===== src/rtl/mem_stage_lsu.sv =====
// -----------------------------------------------------------------------------
// mem_stage_lsu
//
// Memory-stage load/store unit of the five-stage RISC-V pipeline.
//
// The unit takes the address and store data from the E/M pipeline register.
// It performs byte, halfword and word accesses on a valid/ready data-memory
// port. It returns the extended load result to the M/W register. While an
// access waits on memory, it holds the front of the pipeline with stall_M.
//
// Ports:
//   clk, rst             single rising-edge clock, synchronous active-high reset
//   ALU_result_M         byte address of the access
//   write_data_M         store data (rs2)
//   ctrl_mem_read_M      load present in M
//   ctrl_mem_write_M     store present in M
//   funct3_M             access size / signedness
//   dmem_req/we/addr/wdata/be
//                        request to data memory (word address, lane-replicated
//                        data, byte enables)
//   dmem_ready           memory accepts/completes the request this cycle
//   dmem_rdata           read word, valid with dmem_ready
//   data_memory_RD_M     extended load result (combinational, completion cycle)
//   stall_M              hold F/D/E/M while an access is outstanding
//   addr_fault_M         misaligned / illegal funct3 / read+write conflict
//   bus_error_M          access aborted after TIMEOUT wait cycles
//
// Outputs are combinational on purpose. The load data and the stall must
// act in the same cycle that memory answers, so that a zero-wait access
// costs no stall cycle.
// -----------------------------------------------------------------------------
module mem_stage_lsu #(
  parameter int TIMEOUT = 16
) (
  input  logic        clk,
  input  logic        rst,
  input  logic [31:0] ALU_result_M,
  input  logic [31:0] write_data_M,
  input  logic        ctrl_mem_read_M,
  input  logic        ctrl_mem_write_M,
  input  logic [2:0]  funct3_M,
  output logic        dmem_req,
  output logic        dmem_we,
  output logic [31:0] dmem_addr,
  output logic [31:0] dmem_wdata,
  output logic [3:0]  dmem_be,
  input  logic        dmem_ready,
  input  logic [31:0] dmem_rdata,
  output logic [31:0] data_memory_RD_M,
  output logic        stall_M,
  output logic        addr_fault_M,
  output logic        bus_error_M
);

  localparam int CNT_W = (TIMEOUT > 2) ? $clog2(TIMEOUT) : 1;
  localparam logic [CNT_W-1:0] CNT_MAX  = CNT_W'(TIMEOUT - 1);
  localparam logic [CNT_W-1:0] CNT_ZERO = CNT_W'(0);
  localparam logic [CNT_W-1:0] CNT_ONE  = CNT_W'(1);

  // funct3 encodings used by loads and stores
  localparam logic [2:0] F3_B  = 3'b000;
  localparam logic [2:0] F3_H  = 3'b001;
  localparam logic [2:0] F3_W  = 3'b010;
  localparam logic [2:0] F3_BU = 3'b100;
  localparam logic [2:0] F3_HU = 3'b101;

  typedef enum logic [0:0] {
    S_IDLE = 1'b0,
    S_WAIT = 1'b1
  } state_t;

  state_t           state_q, state_d;
  logic [CNT_W-1:0] cnt_q, cnt_d;

  logic access_s;
  logic fault_s;

  // ---------------------------------------------------------------------------
  // Helper functions
  // ---------------------------------------------------------------------------

  // True when the access must not reach memory: conflicting read+write,
  // unsupported size code for the direction, or a misaligned address.
  function automatic logic access_illegal(input logic       rd,
                                          input logic       wr,
                                          input logic [2:0] f3,
                                          input logic [1:0] a);
    logic bad;
    bad = 1'b0;
    if (rd && wr) begin
      bad = 1'b1;
    end else if (rd) begin
      case (f3)
        F3_B, F3_BU: bad = 1'b0;
        F3_H, F3_HU: bad = a[0];
        F3_W:        bad = (a != 2'b00);
        default:     bad = 1'b1;
      endcase
    end else if (wr) begin
      case (f3)
        F3_B:    bad = 1'b0;
        F3_H:    bad = a[0];
        F3_W:    bad = (a != 2'b00);
        default: bad = 1'b1;
      endcase
    end else begin
      bad = 1'b0;
    end
    return bad;
  endfunction

  // Byte enables for a store of the given size at the given byte offset.
  function automatic logic [3:0] store_be(input logic [2:0] f3,
                                          input logic [1:0] a);
    logic [3:0] be;
    case (f3)
      F3_B:    be = 4'b0001 << a;
      F3_H:    be = 4'b0011 << {a[1], 1'b0};
      F3_W:    be = 4'b1111;
      default: be = 4'b0000;
    endcase
    return be;
  endfunction

  // Replicate the store data into every lane so the byte enables alone
  // choose where it lands in the word.
  function automatic logic [31:0] store_wdata(input logic [2:0]  f3,
                                              input logic [31:0] d);
    logic [31:0] w;
    case (f3)
      F3_B:    w = {4{d[7:0]}};
      F3_H:    w = {2{d[15:0]}};
      default: w = d;
    endcase
    return w;
  endfunction

  // Select the addressed byte/half from the read word and extend it.
  function automatic logic [31:0] load_extract(input logic [2:0]  f3,
                                               input logic [1:0]  a,
                                               input logic [31:0] rdata);
    logic [7:0]  byte_v;
    logic [15:0] half_v;
    logic [31:0] r;
    case (a)
      2'b00:   byte_v = rdata[7:0];
      2'b01:   byte_v = rdata[15:8];
      2'b10:   byte_v = rdata[23:16];
      2'b11:   byte_v = rdata[31:24];
      default: byte_v = 8'h00;
    endcase
    if (a[1]) begin
      half_v = rdata[31:16];
    end else begin
      half_v = rdata[15:0];
    end
    case (f3)
      F3_B:    r = {{24{byte_v[7]}}, byte_v};
      F3_BU:   r = {24'h000000, byte_v};
      F3_H:    r = {{16{half_v[15]}}, half_v};
      F3_HU:   r = {16'h0000, half_v};
      F3_W:    r = rdata;
      default: r = 32'h0000_0000;
    endcase
    return r;
  endfunction

  // ---------------------------------------------------------------------------
  // Datapath
  // ---------------------------------------------------------------------------

  assign access_s   = ctrl_mem_read_M | ctrl_mem_write_M;
  assign fault_s    = access_s & access_illegal(ctrl_mem_read_M, ctrl_mem_write_M,
                                                funct3_M, ALU_result_M[1:0]);
  assign dmem_addr  = {ALU_result_M[31:2], 2'b00};
  assign dmem_wdata = store_wdata(funct3_M, write_data_M);

  // State and wait-counter register
  always_ff @(posedge clk) begin
    if (rst) begin
      state_q <= S_IDLE;
      cnt_q   <= CNT_ZERO;
    end else begin
      state_q <= state_d;
      cnt_q   <= cnt_d;
    end
  end

  // Next-state logic and all handshake/status outputs
  always_comb begin
    state_d          = state_q;
    cnt_d            = cnt_q;
    dmem_req         = 1'b0;
    dmem_we          = 1'b0;
    dmem_be          = 4'b0000;
    stall_M          = 1'b0;
    addr_fault_M     = 1'b0;
    bus_error_M      = 1'b0;
    data_memory_RD_M = 32'h0000_0000;

    if (rst) begin
      // Every output stays at its zero default. Reset in WAIT therefore
      // drops the request in the same cycle.
      state_d = S_IDLE;
      cnt_d   = CNT_ZERO;
    end else if (!access_s) begin
      state_d = S_IDLE;
      cnt_d   = CNT_ZERO;
    end else if (fault_s) begin
      // A faulted access never reaches memory. The fault is reported at once,
      // and the pipeline moves on so the trap can be taken.
      addr_fault_M = 1'b1;
      state_d      = S_IDLE;
      cnt_d        = CNT_ZERO;
    end else begin
      dmem_req = 1'b1;
      dmem_we  = ctrl_mem_write_M;
      if (ctrl_mem_write_M) begin
        dmem_be = store_be(funct3_M, ALU_result_M[1:0]);
      end else begin
        dmem_be = 4'b1111;
      end

      case (state_q)
        S_IDLE: begin
          if (dmem_ready) begin
            state_d = S_IDLE;
            if (ctrl_mem_read_M) begin
              data_memory_RD_M = load_extract(funct3_M, ALU_result_M[1:0], dmem_rdata);
            end else begin
              data_memory_RD_M = 32'h0000_0000;
            end
          end else begin
            stall_M = 1'b1;
            state_d = S_WAIT;
            cnt_d   = CNT_ZERO;
          end
        end

        S_WAIT: begin
          // If ready and the timeout fall in the same cycle, ready wins.
          if (dmem_ready) begin
            state_d = S_IDLE;
            cnt_d   = CNT_ZERO;
            if (ctrl_mem_read_M) begin
              data_memory_RD_M = load_extract(funct3_M, ALU_result_M[1:0], dmem_rdata);
            end else begin
              data_memory_RD_M = 32'h0000_0000;
            end
          end else if (cnt_q == CNT_MAX) begin
            bus_error_M = 1'b1;
            state_d     = S_IDLE;
            cnt_d       = CNT_ZERO;
          end else begin
            stall_M = 1'b1;
            cnt_d   = cnt_q + CNT_ONE;
          end
        end

        default: begin
          state_d = S_IDLE;
          cnt_d   = CNT_ZERO;
        end
      endcase
    end
  end

endmodule

===== config.mk =====
export PLATFORM = asap7
export DESIGN_NAME = mem_stage_lsu
export DESIGN_NICKNAME = d
export VERILOG_FILES = /design/src/rtl/mem_stage_lsu.sv
export SDC_FILE = /design/constraint.sdc
export NUM_CORES = 1
export LEC_CHECK = 0
export BUFFER_PORTS_ARGS = -buffer_cell BUFx2_ASAP7_75t_R
export CAP_MARGIN = 20
export CELL_PAD_IN_SITES_DETAIL_PLACEMENT = 0
export CELL_PAD_IN_SITES_GLOBAL_PLACEMENT = 1
export CORE_MARGIN = 1
export CORE_UTILIZATION = 25
export CORNER = BC
export DETAILED_ROUTE_END_ITERATION = 10
export PLACE_DENSITY = 0.87
export SYNTH_ARGS = -nofsm -noshare
export SYNTH_HDL_FRONTEND = slang
export SYNTH_SLANG_ARGS = --single-unit

===== constraint.sdc =====
# times in ps, capacitances in fF
create_clock -name clk -period 200 [get_ports clk]
set_input_delay 20 -clock clk [delete_from_list [all_inputs] [get_ports clk]]
set_output_delay 20 -clock clk [all_outputs]
set_load 1 [all_outputs]

===== asap7_excerpts/config.mk =====
# From asap7/config.mk (excerpt)
# The design's config.mk overrides what is set with ?=.
export DONT_USE_CELLS          = *x1p*_ASAP7* *xp*_ASAP7*
export DONT_USE_CELLS          += SDF* ICG*
export PLACE_DENSITY ?= 0.60
export MIN_ROUTING_LAYER       ?= M2
export MIN_CLK_ROUTING_LAYER   ?= M4
export MAX_ROUTING_LAYER       ?= M7

===== asap7_excerpts/tech.lef =====
# From asap7/lef/asap7_tech_1x_201209.lef (excerpt)
LAYER M2
  TYPE ROUTING ;
  DIRECTION HORIZONTAL ;
  WIDTH 0.018 ;
  PITCH 0.045 0.036 ;
END M2
LAYER M3
  TYPE ROUTING ;
  DIRECTION VERTICAL ;
  PITCH 0.036 ;
  WIDTH 0.018 ;
END M3
LAYER M4
  TYPE ROUTING ;
  DIRECTION HORIZONTAL ;
  PITCH 0.048 ;
  WIDTH 0.024 ;
END M4
LAYER M5
  TYPE ROUTING ;
  DIRECTION VERTICAL ;
  PITCH 0.048 ;
  WIDTH 0.024 ;
END M5
LAYER M6
  TYPE ROUTING ;
  DIRECTION HORIZONTAL ;
  PITCH 0.064 ;
  WIDTH 0.032 ;
END M6
LAYER M7
  TYPE ROUTING ;
  DIRECTION VERTICAL ;
  PITCH 0.064 ;
  WIDTH 0.032 ;
  TYPE ROUTING ;
  DIRECTION VERTICAL ;
END M7
# From asap7/lef/asap7sc7p5t_28_R_1x_220121a.lef (excerpt)
SITE asap7sc7p5t
  CLASS CORE ;
  SIZE 0.054 BY 0.270 ;
END asap7sc7p5t

===== asap7_excerpts/setRC.tcl =====
# From asap7/setRC.tcl (excerpt)
# Resistance in kohm and capacitance in fF, per um of wire. Final timing uses extracted values instead.
set_layer_rc -layer M2 -resistance 4.62311E-02 -capacitance 1.84542E-01
set_layer_rc -layer M3 -resistance 3.63251E-02 -capacitance 1.53955E-01
set_layer_rc -layer M4 -resistance 2.03083E-02 -capacitance 1.89434E-01
set_layer_rc -layer M5 -resistance 1.93005E-02 -capacitance 1.71593E-01
set_layer_rc -layer M6 -resistance 1.18619E-02 -capacitance 1.76146E-01
set_layer_rc -layer M7 -resistance 1.25311E-02 -capacitance 1.47030E-01
set_wire_rc -signal -resistance 3.23151E-02 -capacitance 1.73323E-01
set_wire_rc -clock -resistance 5.13971E-02 -capacitance 1.44549E-01

===== asap7_excerpts/cells.lib =====
/* Parts of the Liberty data used for synthesis and timing (excerpt, values as in the source). It
   holds, for a selection of cell families, the type with the most instances after synthesis of run
   1. It also covers part of the worst setup path after layout of run 1. Some of that path's arcs
   have their delay table, with only the index points near the path's slews and loads. Of an arc's
   conditions, only those that set its delay on the path are kept. The other tables are samples, cut
   to their first index points. All files have the units and conditions of the first. Other cells,
   attributes and tables are omitted. */
/* asap7/lib/NLDM/asap7sc7p5t_AO_RVT_FF_nldm_211120.lib.gz */
library (asap7sc7p5t_AO_RVT_FF_nldm_211120) {
  delay_model : table_lookup;
  capacitive_load_unit (1,ff);
  leakage_power_unit : "1pW";
  time_unit : "1ps";
  voltage_unit : "1V";
  input_threshold_pct_fall : 50;
  input_threshold_pct_rise : 50;
  nom_temperature : 0;
  nom_voltage : 0.77;
  output_threshold_pct_fall : 50;
  output_threshold_pct_rise : 50;
  slew_lower_threshold_pct_fall : 10;
  slew_lower_threshold_pct_rise : 10;
  slew_upper_threshold_pct_fall : 90;
  slew_upper_threshold_pct_rise : 90;
  operating_conditions (PVT_0P77V_0C) {
    process : 1;
    temperature : 0;
    voltage : 0.77;
  }
  lu_table_template (delay_template_7x7_x1) {
    variable_1 : input_net_transition;
    variable_2 : total_output_net_capacitance;
  }
  power_lut_template (power_template_7x7_x1) {
    variable_1 : input_transition_time;
    variable_2 : total_output_net_capacitance;
  }
  cell (AO21x1_ASAP7_75t_R) {
    area : 0.08748;
    leakage_power () {
      value : 82.0151;
    }
    pin (Y) {
      direction : output;
      function : "(A1 * A2) + (B)";
      timing () {
        related_pin : "A2";
        timing_sense : positive_unate;
        timing_type : combinational;
        cell_fall (delay_template_7x7_x1) {
          index_1 ("10, 20, 40");
          index_2 ("1.44, 2.88");
          values ( \
            "17.0571, 20.8193", \
            "19.6835, 23.4778", \
            "23.4258, 27.2584" \
          );
        }
      }
      internal_power () {
        related_pin : "B";
        when : "(!A1 * !A2)";
        rise_power (power_template_7x7_x1) {
          index_1 ("5, 10");
          index_2 ("0.72, 1.44, 2.88");
          values ( \
            "0.124563, 0.130423, 0.135505", \
            "0.118582, 0.123404, 0.128664" \
          );
        }
      }
    }
    pin (A1) {
      direction : input;
      capacitance : 0.620008;
    }
    pin (A2) {
      direction : input;
      capacitance : 0.634173;
    }
    pin (B) {
      direction : input;
      capacitance : 0.634463;
    }
  }
}
/* asap7/lib/NLDM/asap7sc7p5t_INVBUF_RVT_FF_nldm_220122.lib.gz */
library (asap7sc7p5t_INVBUF_RVT_FF_nldm_211120) {
  lu_table_template (delay_template_7x7_x1) {
    variable_1 : input_net_transition;
    variable_2 : total_output_net_capacitance;
  }
  cell (BUFx12f_ASAP7_75t_R) {
    area : 0.26244;
    pin (Y) {
      direction : output;
      function : "A";
      timing () {
        related_pin : "A";
        timing_sense : positive_unate;
        timing_type : combinational;
        cell_fall (delay_template_7x7_x1) {
          index_1 ("5, 10, 20");
          index_2 ("5.76, 11.52, 23.04");
          values ( \
            "12.252, 13.9989, 16.9135", \
            "13.8548, 15.603, 18.5397", \
            "16.8647, 18.6264, 21.5805" \
          );
        }
      }
    }
    pin (A) {
      direction : input;
      capacitance : 2.60175;
    }
  }
  cell (BUFx2_ASAP7_75t_R) {
    area : 0.0729;
    leakage_power () {
      value : 86.9786;
    }
    pin (Y) {
      direction : output;
      function : "A";
    }
    pin (A) {
      direction : input;
      capacitance : 0.577042;
    }
  }
  cell (BUFx6f_ASAP7_75t_R) {
    area : 0.1458;
    pin (Y) {
      direction : output;
      function : "A";
      timing () {
        related_pin : "A";
        timing_sense : positive_unate;
        timing_type : combinational;
        cell_rise (delay_template_7x7_x1) {
          index_1 ("10, 20, 40");
          index_2 ("2.88, 5.76, 11.52");
          values ( \
            "12.7552, 14.4453, 17.3573", \
            "15.2904, 17.0001, 19.9247", \
            "18.7636, 20.5212, 23.5191" \
          );
        }
      }
    }
    pin (A) {
      direction : input;
      capacitance : 1.33316;
    }
  }
  cell (INVx1_ASAP7_75t_R) {
    area : 0.04374;
    leakage_power () {
      value : 32.6162;
    }
    pin (Y) {
      direction : output;
      function : "!A";
    }
    pin (A) {
      direction : input;
      capacitance : 0.683716;
    }
  }
}
/* asap7/lib/NLDM/asap7sc7p5t_OA_RVT_FF_nldm_211120.lib.gz */
library (asap7sc7p5t_OA_RVT_FF_nldm_211120) {
  lu_table_template (delay_template_7x7_x1) {
    variable_1 : input_net_transition;
    variable_2 : total_output_net_capacitance;
  }
  cell (OA21x2_ASAP7_75t_R) {
    area : 0.10206;
    leakage_power () {
      value : 118.393;
    }
    pin (Y) {
      direction : output;
      function : "(A1 * B) + (A2 * B)";
      timing () {
        related_pin : "B";
        timing_sense : positive_unate;
        timing_type : combinational;
        when : "(A1 * !A2)";
        cell_rise (delay_template_7x7_x1) {
          index_1 ("10, 20");
          index_2 ("1.44, 2.88, 5.76");
          values ( \
            "17.1387, 19.688, 24.067", \
            "18.9316, 21.4773, 25.8598" \
          );
        }
      }
    }
    pin (A1) {
      direction : input;
      capacitance : 0.618357;
    }
    pin (A2) {
      direction : input;
      capacitance : 0.64849;
    }
    pin (B) {
      direction : input;
      capacitance : 0.636321;
    }
  }
}
/* asap7/lib/NLDM/asap7sc7p5t_SIMPLE_RVT_FF_nldm_211120.lib.gz */
library (asap7sc7p5t_SIMPLE_RVT_FF_nldm_250407) {
  lu_table_template (delay_template_7x7) {
    variable_1 : input_net_transition;
    variable_2 : total_output_net_capacitance;
  }
  power_lut_template (power_template_7x7) {
    variable_1 : input_transition_time;
    variable_2 : total_output_net_capacitance;
  }
  cell (AND2x2_ASAP7_75t_R) {
    area : 0.08748;
    cell_leakage_power : 91.3895;
    leakage_power () {
      value : 91.3895;
    }
    pin (Y) {
      direction : output;
      function : "(A * B)";
      internal_power () {
        related_pin : "B";
        rise_power (power_template_7x7) {
          index_1 ("5, 10, 20");
          index_2 ("1.44, 2.88, 5.76");
          values ( \
            "0.577474, 0.596758, 0.615319", \
            "0.568742, 0.585598, 0.606037", \
            "0.557753, 0.568179, 0.590072" \
          );
        }
      }
    }
    pin (A) {
      direction : input;
      capacitance : 0.565527;
    }
    pin (B) {
      direction : input;
      capacitance : 0.577011;
    }
  }
  cell (AND4x2_ASAP7_75t_R) {
    area : 0.11664;
    pin (Y) {
      direction : output;
      function : "(A * B * C * D)";
      timing () {
        related_pin : "D";
        timing_sense : positive_unate;
        timing_type : combinational;
        cell_rise (delay_template_7x7) {
          index_1 ("20, 40");
          index_2 ("5.76, 11.52");
          values ( \
            "36.5554, 45.5351", \
            "38.2894, 47.305" \
          );
        }
      }
    }
    pin (A) {
      direction : input;
      capacitance : 0.656848;
    }
    pin (B) {
      direction : input;
      capacitance : 0.613642;
    }
    pin (C) {
      direction : input;
      capacitance : 0.611367;
    }
    pin (D) {
      direction : input;
      capacitance : 0.629098;
    }
  }
  cell (OR4x1_ASAP7_75t_R) {
    area : 0.10206;
    pin (Y) {
      direction : output;
      function : "(A) + (B) + (C) + (D)";
      timing () {
        related_pin : "C";
        timing_sense : positive_unate;
        timing_type : combinational;
        cell_fall (delay_template_7x7) {
          index_1 ("5, 10");
          index_2 ("0.72, 1.44");
          values ( \
            "25.011, 27.8934", \
            "25.9044, 28.7735" \
          );
        }
      }
    }
    pin (A) {
      direction : input;
      capacitance : 0.65693;
    }
    pin (B) {
      direction : input;
      capacitance : 0.613645;
    }
    pin (C) {
      direction : input;
      capacitance : 0.612334;
    }
    pin (D) {
      direction : input;
      capacitance : 0.630443;
    }
  }
}

Cells and area after synthesis of run 1, for the excerpt's cell types
{"cell": "AND2x2", "n": 73, "area_um2": 6.386}
{"cell": "AO21x1", "n": 54, "area_um2": 4.724}
{"cell": "BUFx2", "n": 52, "area_um2": 3.791}
{"cell": "OA21x2", "n": 32, "area_um2": 3.266}
{"cell": "INVx1", "n": 13, "area_um2": 0.569}
{"cell": "BUFx6f", "n": 4, "area_um2": 0.583}
{"cell": "AND4x2", "n": 1, "area_um2": 0.117}
{"cell": "OR4x1", "n": 1, "area_um2": 0.102}
{"cell": "other types (17)", "n": 65, "area_um2": 7.975}
{"cell": "all cells", "n": 295, "area_um2": 27.512}

Slew, load and delay along the final worst setup path of run 1
Extracted parasitics: loads include the wires, and delays are computed at the effective capacitance, not at the whole load.
{"block": "layout_path_start", "path_type": "in2out", "port_arrival_ps": 20.0}
{"cell": "BUFx12f", "pins": "A->Y", "edge_in_out": "fall->fall", "wire_delay_in_ps": 0.4, "in_slew_ps": 1.3, "fanout": 4, "load_cap_fF": 3.57, "arc_delay_ps": 10.4, "t_out_ps": 30.7}
{"cell": "OR4x1", "pins": "C->Y", "edge_in_out": "fall->fall", "wire_delay_in_ps": 0.2, "in_slew_ps": 5.3, "fanout": 1, "load_cap_fF": 0.88, "arc_delay_ps": 25.7, "t_out_ps": 56.6}
{"cell": "AO21x1", "pins": "A2->Y", "edge_in_out": "fall->fall", "wire_delay_in_ps": 0.1, "in_slew_ps": 10.6, "fanout": 2, "load_cap_fF": 1.85, "arc_delay_ps": 18.2, "t_out_ps": 74.9}
{"cell": "AOI221x1", "pins": "B2->Y", "edge_in_out": "fall->rise", "wire_delay_in_ps": 0.1, "in_slew_ps": 12.9, "fanout": 2, "load_cap_fF": 1.53, "arc_delay_ps": 14.9, "t_out_ps": 90.0}
{"cell": "AND4x2", "pins": "D->Y", "edge_in_out": "rise->rise", "wire_delay_in_ps": 0.1, "in_slew_ps": 21.1, "fanout": 4, "load_cap_fF": 6.55, "arc_delay_ps": 37.4, "t_out_ps": 127.5}
{"cell": "BUFx6f", "pins": "A->Y", "edge_in_out": "rise->rise", "wire_delay_in_ps": 1.1, "in_slew_ps": 28.6, "fanout": 11, "load_cap_fF": 8.54, "arc_delay_ps": 19.6, "t_out_ps": 148.2}
{"cell": "OA21x2", "pins": "B->Y", "edge_in_out": "rise->rise", "wire_delay_in_ps": 1.0, "in_slew_ps": 13.3, "fanout": 1, "load_cap_fF": 0.77, "arc_delay_ps": 16.5, "t_out_ps": 165.7}
{"cell": "BUFx3", "pins": "A->Y", "edge_in_out": "rise->rise", "wire_delay_in_ps": 0.1, "in_slew_ps": 6.8, "fanout": 1, "load_cap_fF": 1.33, "arc_delay_ps": 12.0, "t_out_ps": 177.8}
{"block": "layout_capture", "t_arrival_ps": 178.0, "required_ps": 180.0, "path_slack_ps": 2.0}

==> key figures, run 1 <==
Route
  • ANT nets after route: 0
  • Wire length on M2: 317 um
  • Starting DRT DRC Count: 28
  • DRC: 0
  • M4 WL post-DR: 87 um
  • DR WL/cell: 1.952 um
  • Vias per cell: 6.471
  • Pre-antenna DRT Iters: 4
  • Vias: 3132
  • Routed length on M3: 429 um
  • Post-Route WL: 945 um

Critical path
  • RR Startpoint: cnt_q[0]
  • Slowest Stage Delay on Critical Path: 37 ps
  • Crit-path max FO: 11
  • Worst setup path startpoint: ALU_result_M[0]
  • CP Capture Type: primary output
  • Worst path top cell family by delay: simple AND/OR/NAND/NOR gates
  • Crit path DAT: 178 ps
  • Worst path bufs/invs: 3
  • CP startpoint kind: input pin
  • CP cell instances: BUFx12f -> OR4x1 -> AO21x1 -> AOI221x1 -> AND4x2 -> BUFx6f -> OA21x2 -> BUFx3
  • Crit Path Category: input pin to primary output
  • Slowest CP cell: AND4x2
  • CP required: 180 ps

Logic synthesis
  • Gate Count Post-Synth: 295
  • #FFs+latches synth: 5
  • Post-synth ARST share: 0%
  • Seq/Total Area, Yosys: 5.299%
  • Synth Area per Inst: 0.09326 um^2
  • Mapped cell area: 27.51 um^2
  • Count of cell types in the netlist: 25
  • Synth warnings: 1
  • Synth Flop Type: DFFHQNx1

Placed design
  • Worst slack at placement: -1.755 ps
  • Final GP Congestion: 0.5462
  • DP Cell Count: 478
  • Hpwl dp: 800.9 um
  • Port bufs: 146

Timing
  • Min cycle time layout: 198.0 ps
  • Tightest Pin Transition: 73.44 ps
  • RSZ-0062 raised after global routing: yes
  • Slew Viols, Final: 0
  • Fin crit share: 98.98%
  • Hold WS: 16.04 ps
  • F_max: 5052 MHz
  • Setup slack after layout: 2.048 ps
  • Final setup violation count: 0
  • Worst slew margin: 77.05%
  • Final Hold Viols: 0
  • Final Skew: 1.038 ps

Clock tree
  • Clk sink count: 5
  • CTS tree: built
  • Insertion delay to the later sink of the worst-skew pair: 26 ps
  • Clock slew at reported path FFs: 9 ps
  • CTS max path bufs: 2
  • CTS Buf Count: 3
  • H-tree depth: 1
  • Clock Tree Root: BUFx2
  • Post-CTS Setup Bufs: 0

Power
  • Clock share of power: 15.3%
  • Power Internal: 0.1784 mW
  • Maximum vdd drop: 4.211 mV
  • Leak: 28.15 nW
  • Combinational power share: 70.7%
  • Flop pwr share: 14.0%
  • Net Sw Power: 0.09923 mW
  • Switching Share: 35.73%
  • Pwr Density: 7115 nW/um^2

Cells and area
  • Ant. Diodes: 0
  • Nets: 513
  • Fill cells: 585
  • Util after Layout: 36.50%
  • Layout Cells excl Fill: 484
  • Area Overhead vs Synth: 41.87%
  • Share of cells above drive strength 1: 71.32%

Global route
  • Vias in the first global route: 3045
  • First-pass GRT wire length: 1418 um
  • Congestion Overflow GR: 0
  • Total GRT Usage: 6.950%
  • Largest net degree at the start of global routing: 24

Die
  • Core area: 106.9 um^2
  • Initial Utilization: 25.73%
  • Die Span X: 12.49 um
  • Die footprint: 156.0 um^2
  • Die Ht: 12.49 um
  • IO Count: 209
  • Num rows: 38

Job
  • Max_cap viols: 0

Hold path
  • Worst hold start: dmem_ready
  • Type of the most critical hold path: input pin to flip-flop

Run status
  • Status: complete, no violations
-- logic make-up after synthesis --
| group | share of synthesized area (%) |
|---|---|
| other | 0.1590 |
| flip-flops | 5.299 |
| XOR/XNOR | 0.5829 |
| AO/OA/AOI/OAI | 40.59 |
| AND/OR/NAND/NOR | 34.66 |
| buffers and inverters | 18.71 |
-- flip-flops by register name (all words and copies together), names as in the netlist --
register and count:
cnt_q 4, state_q 1
-- stage by stage --
stage                     power (mW)  TNS (ps)  cell area [um^2]
after floorplan               0.1707         0             27.56
after global routing          0.2897    -7.855             39.03
final                         0.2777         0             39.03
after detailed placement      0.2318    -18.92             37.59
after CTS                     0.2744         0             37.91
after global placement        0.2303         0             37.59
-- worst min-delay path, stage by stage --
cell	delay, ps
BUFx2	15
INVx1	6
AND3x1	12
-- routing by layer --
| layer | GRT usage, % | vias up | part of all wire [%] |
|---|---|---|---|
| M1 | - | 1214 | - |
| M2 | 14.06 | 1525 | 34 |
| M3 | 13.66 | 216 | 45 |
| M4 | 2.330 | 157 | 9.2 |
| M5 | 3.573 | 20 | 11 |
| M6 | 0.6219 | 0 | 0.74 |
| M7 | 0 | - | 0 |
-- layout make-up --
type,count,area [um^2],area share (%)
Timing Repair Buffer,166,13.54,34.70
Inverter,13,0.5686,1.457
Tie cell,2,0.08748,0.2241
Multi-Input combinational cell,218,20.86,53.46
Sequential cell,5,1.458,3.736
Tap cell,76,2.216,5.678
Clock buffer,4,0.2916,0.7471
-- power by group through the flow --
stage          logic [mW]  registers [mW]  clock network [mW]
2_1_floorplan       0.131          0.0397                   0
3_3_place_gp        0.190          0.0398                   0
3_5_place_dp        0.192          0.0398                   0
4_1_cts             0.193          0.0388              0.0429
5_1_grt             0.206          0.0388              0.0454
6_report            0.196          0.0388              0.0424
-- timing repair --
item | 4_1_cts | 5_1_grt
pin swaps | 2 | 1
setup endpoints to repair | 21 | 32
hold buffers | 0 | 0
gates cloned | 0 | 2
resized for setup | 2 | 39
endpoints found under the hold margin | 0 | 0
-- cell usage after synthesis, types with 3 or more instances --
cell / count / area, um^2
AND2x2: 73 / 6.386
AO21x1: 54 / 4.724
BUFx2: 52 / 3.791
OA21x2: 32 / 3.266
INVx1: 13 / 0.5686
AND3x1: 11 / 0.9623
AO32x1: 9 / 1.050
NOR2x1: 8 / 0.6998
AO222x2: 7 / 1.225
DFFHQNx1: 5 / 1.458
OR3x1: 5 / 0.4374
BUFx6f: 4 / 0.5832
OR2x2: 4 / 0.3499
AOI21x1: 3 / 0.3499
NAND2x1: 3 / 0.2624
OA211x2: 3 / 0.3499
-- cell usage in the layout, fill, tap and decap left out --
cell type	n
AND2x2	73
AND3x1	11
AND4x1	1
AND4x2	1
AO21x1	54
AO222x2	7
AO32x1	9
AOI21x1	3
AOI221x1	1
BUFx12f	2
BUFx2	127
BUFx3	33
BUFx6f	8
DFFHQNx1	5
INVx1	13
NAND2x1	3
NOR2x1	8
OA211x2	3
OA21x2	32
OR2x2	4
OR3x1	5
OR4x1	1
OR5x1	1
TIELOx1	2
XOR2x2	1
-- worst paths after layout --
kind,endpoint,cells past startpoint,slack (ps)
setup / recovery,data_memory_RD_M[25],8,2
hold / removal,state_q,3,16
setup reg to reg,cnt_q[3],5,54
hold reg to reg,cnt_q[3],2,55
Power figures use the tool's default switching activity.
==> inputs of run 2 (changes only) <==
--- a/config.mk
+++ b/config.mk
@@ -5,7 +5,7 @@
 export SDC_FILE = /design/constraint.sdc
 export NUM_CORES = 1
 export LEC_CHECK = 0
-export BUFFER_PORTS_ARGS = -buffer_cell BUFx2_ASAP7_75t_R
+export BUFFER_PORTS_ARGS = -buffer_cell BUFx4_ASAP7_75t_R
 export CAP_MARGIN = 20
 export CELL_PAD_IN_SITES_DETAIL_PLACEMENT = 0
 export CELL_PAD_IN_SITES_GLOBAL_PLACEMENT = 1
==> run 2 against run 1 <==
Compared with the run above: clock skew rose by 0.39 ps; maximum frequency rose by 0.14%; critical path depth did not move; non-clock buffer count rose by 1; via count fell by 0.45%; core utilization rose by 3.6 points; global-route usage rose by 0.14 points; combinational power rose by 16%; clock power barely moved; cell area rose by 10%; first-iteration DRC count rose by 3.6%; largest cell class unchanged.
==> key figures, run 2 (synthesis results as in run 1) <==
Global route
  • Largest net degree at the start of global routing: 24 (unchanged)
  • First-pass GRT wire length: 1437 um (was 1418 um)
  • Total GRT Usage: 7.093% (was 6.950%)
  • Vias in the first global route: 3072 (was 3045)
  • Congestion Overflow GR: 0 (unchanged)

Clock tree
  • Clock Tree Root: BUFx2 (unchanged)
  • Insertion delay to the later sink of the worst-skew pair: 27 ps (was 26 ps)
  • H-tree depth: 1 (unchanged)
  • Post-CTS Setup Bufs: 0 (unchanged)
  • CTS Buf Count: 3 (unchanged)
  • CTS max path bufs: 2 (unchanged)
  • PostCTS Resize Cnt: 15 (was 2)
  • CTS tree: built (unchanged)
  • Clk sink count: 5 (unchanged)
  • Post-CTS Hold Buffers: 0 (unchanged)
  • Clock slew at reported path FFs: 9 ps (about the same)

Run status
  • Status: complete, no violations (unchanged)

Cells and area
  • Final std cell area, no fill: 42.92 um^2 (was 39.03 um^2)
  • Most common cell after layout, fill and taps aside: BUFx4 (was BUFx2)
  • Nets: 514 (was 513)
  • Fill cells: 559 (was 585)
  • Ant. Diodes: 0 (unchanged)
  • Biggest regs: cnt_q: 4 flops, state_q: 1 flops (unchanged)
  • Layout Cells excl Fill: 485 (was 484)
  • Largest Register: cnt_q (unchanged)
  • Most frequent cells in the layout: BUFx4, AND2x2, AO21x1, OA21x2, BUFx4f (was BUFx2, AND2x2, AO21x1, BUFx3, OA21x2)
  • Max reg flops: 4 (unchanged)
  • Area Overhead vs Synth: 56.02% (was 41.87%)
  • Share of cells above drive strength 1: 71.88% (was 71.32%)

Placed design
  • Post-DP Area: 42.11 um^2 (was 37.59 um^2)
  • Port bufs: 146 (unchanged)
  • DP Cell Count: 481 (was 478)
  • Hpwl dp: 833.7 um (was 800.9 um)
  • Final GP Congestion: 0.5517 (was 0.5462)

Route
  • M4 WL post-DR: 100 um (was 87 um)
  • Starting DRT DRC Count: 29 (was 28)
  • Vias: 3118 (was 3132)
  • Routed length on M3: 424 um (was 429 um)
  • Wire length on M2: 306 um (was 317 um)
  • ANT nets after route: 0 (unchanged)
  • Pre-antenna DRT Iters: 4 (unchanged)
  • DR WL/cell: 1.975 um (was 1.952 um)
  • Vias per cell: 6.429 (was 6.471)
  • DRC: 0 (unchanged)
  • Post-Route WL: 958 um (was 945 um)

Power
  • Leak: 32.45 nW (was 28.15 nW)
  • Power Internal: 0.2103 mW (was 0.1784 mW)
  • Combinational power share: 73.7% (was 70.7%)
  • Switching Share: 32.17% (was 35.73%)
  • Clock share of power: 13.8% (was 15.3%)
  • Maximum vdd drop: 3.428 mV (was 4.211 mV)
  • Net Sw Power: 0.09973 mW (was 0.09923 mW)
  • Pwr Density: 7222 nW/um^2 (was 7115 nW/um^2)
  • Flop pwr share: 12.5% (was 14.0%)

Die
  • IO Count: 209 (unchanged)
  • Die Span X: 12.49 um (unchanged)
  • Die footprint: 156.0 um^2 (unchanged)
  • Num rows: 38 (unchanged)
  • Initial Utilization: 25.73% (unchanged)
  • Die Ht: 12.49 um (unchanged)
  • Core area: 106.9 um^2 (unchanged)

Timing
  • Slew Viols, Final: 0 (unchanged)
  • RSZ-0062 raised after global routing: yes (unchanged)
  • Tightest Pin Transition: 74.59 ps (was 73.44 ps)
  • Hold WS: 17.60 ps (was 16.04 ps)
  • Min cycle time layout: 197.7 ps (was 198.0 ps)
  • F_max: 5059 MHz (was 5052 MHz)
  • Final Skew: 1.432 ps (was 1.038 ps)
  • Setup TNS: 0 ps (unchanged)
  • Fin crit share: 98.84% (was 98.98%)
  • Final setup violation count: 0 (unchanged)
  • Final Hold Viols: 0 (unchanged)
  • Worst slew margin: 76.69% (was 77.05%)

Critical path
  • CP Capture Type: primary output (unchanged)
  • Crit path DAT: 178 ps (about the same)
  • Crit Path Category: input pin to primary output (unchanged)
  • CP startpoint kind: input pin (unchanged)
  • Crit-path max FO: 23 (was 11)
  • CP required: 180 ps (about the same)

Hold path
  • Type of the most critical hold path: input pin to flip-flop (unchanged)

Job
  • Max_cap viols: 0 (unchanged)
run 2: cell types whose count changed in the layout (fill, tap and decap cells not counted), moves of 15 or more:
cell    change
BUFx4f     +19
BUFx4     +122
BUFx3      -15
BUFx2     -123
run 2: per-stage QoR:
stage	setup slack (ps)	total power, mW	utilization (%)
final	2.315	0.3100	40.14
after CTS	1.466	0.3105	39.87
after global routing	-1.908	0.3222	40.14
after detailed placement	-5.660	0.2677	39.38
after floorplan	21.42	0.1707	-
after global placement	-3.738	0.2664	39.38
run 2: layer usage:
layer	vias up	GRT usage, %	part of all wire (%)
M7	-	0	0
M6	0	0.6219	0.73
M5	20	4.061	12
M4	159	2.565	10
M3	233	13.74	44
M2	1490	14.07	32
M1	1216	-	-
run 2: worst paths after layout:
kind                   start                  end  slack (ps)  cells past startpoint
min reg2reg         cnt_q[2]             cnt_q[2]          54                      2
max reg2reg         cnt_q[0]             cnt_q[3]          55                      5
min               dmem_ready              state_q          18                      3
max          ALU_result_M[1]  data_memory_RD_M[3]           2                      8
run 2: area by class of cell:
type | instances | area [um^2] | share of cell area (%)
flip-flops and latches | 5 | 1.458 | 3.397
clock buffers | 4 | 0.2916 | 0.6793
multi-input cells | 218 | 20.89 | 48.68
well taps | 76 | 2.216 | 5.163
inverters | 13 | 0.5686 | 1.325
tie cells | 2 | 0.08748 | 0.2038
repair buffers | 167 | 17.41 | 40.56
run 2: worst max-delay path: stages:
cell and delay (ps):
BUFx4f 11, OR4x1 25, AO21x1 18, AOI221x1 15, AND4x2 30, BUFx6f 19
AND2x2 17, BUFx4 17
run 2: power by group through the flow:
stage	Combinational [mW]	Sequential, mW	Clock [mW]
after floorplan	0.131	0.0397	0
after global placement	0.227	0.0398	0
after detailed placement	0.228	0.0398	0
after CTS	0.229	0.0388	0.0429
after global routing	0.238	0.0388	0.0452
final	0.228	0.0388	0.0427
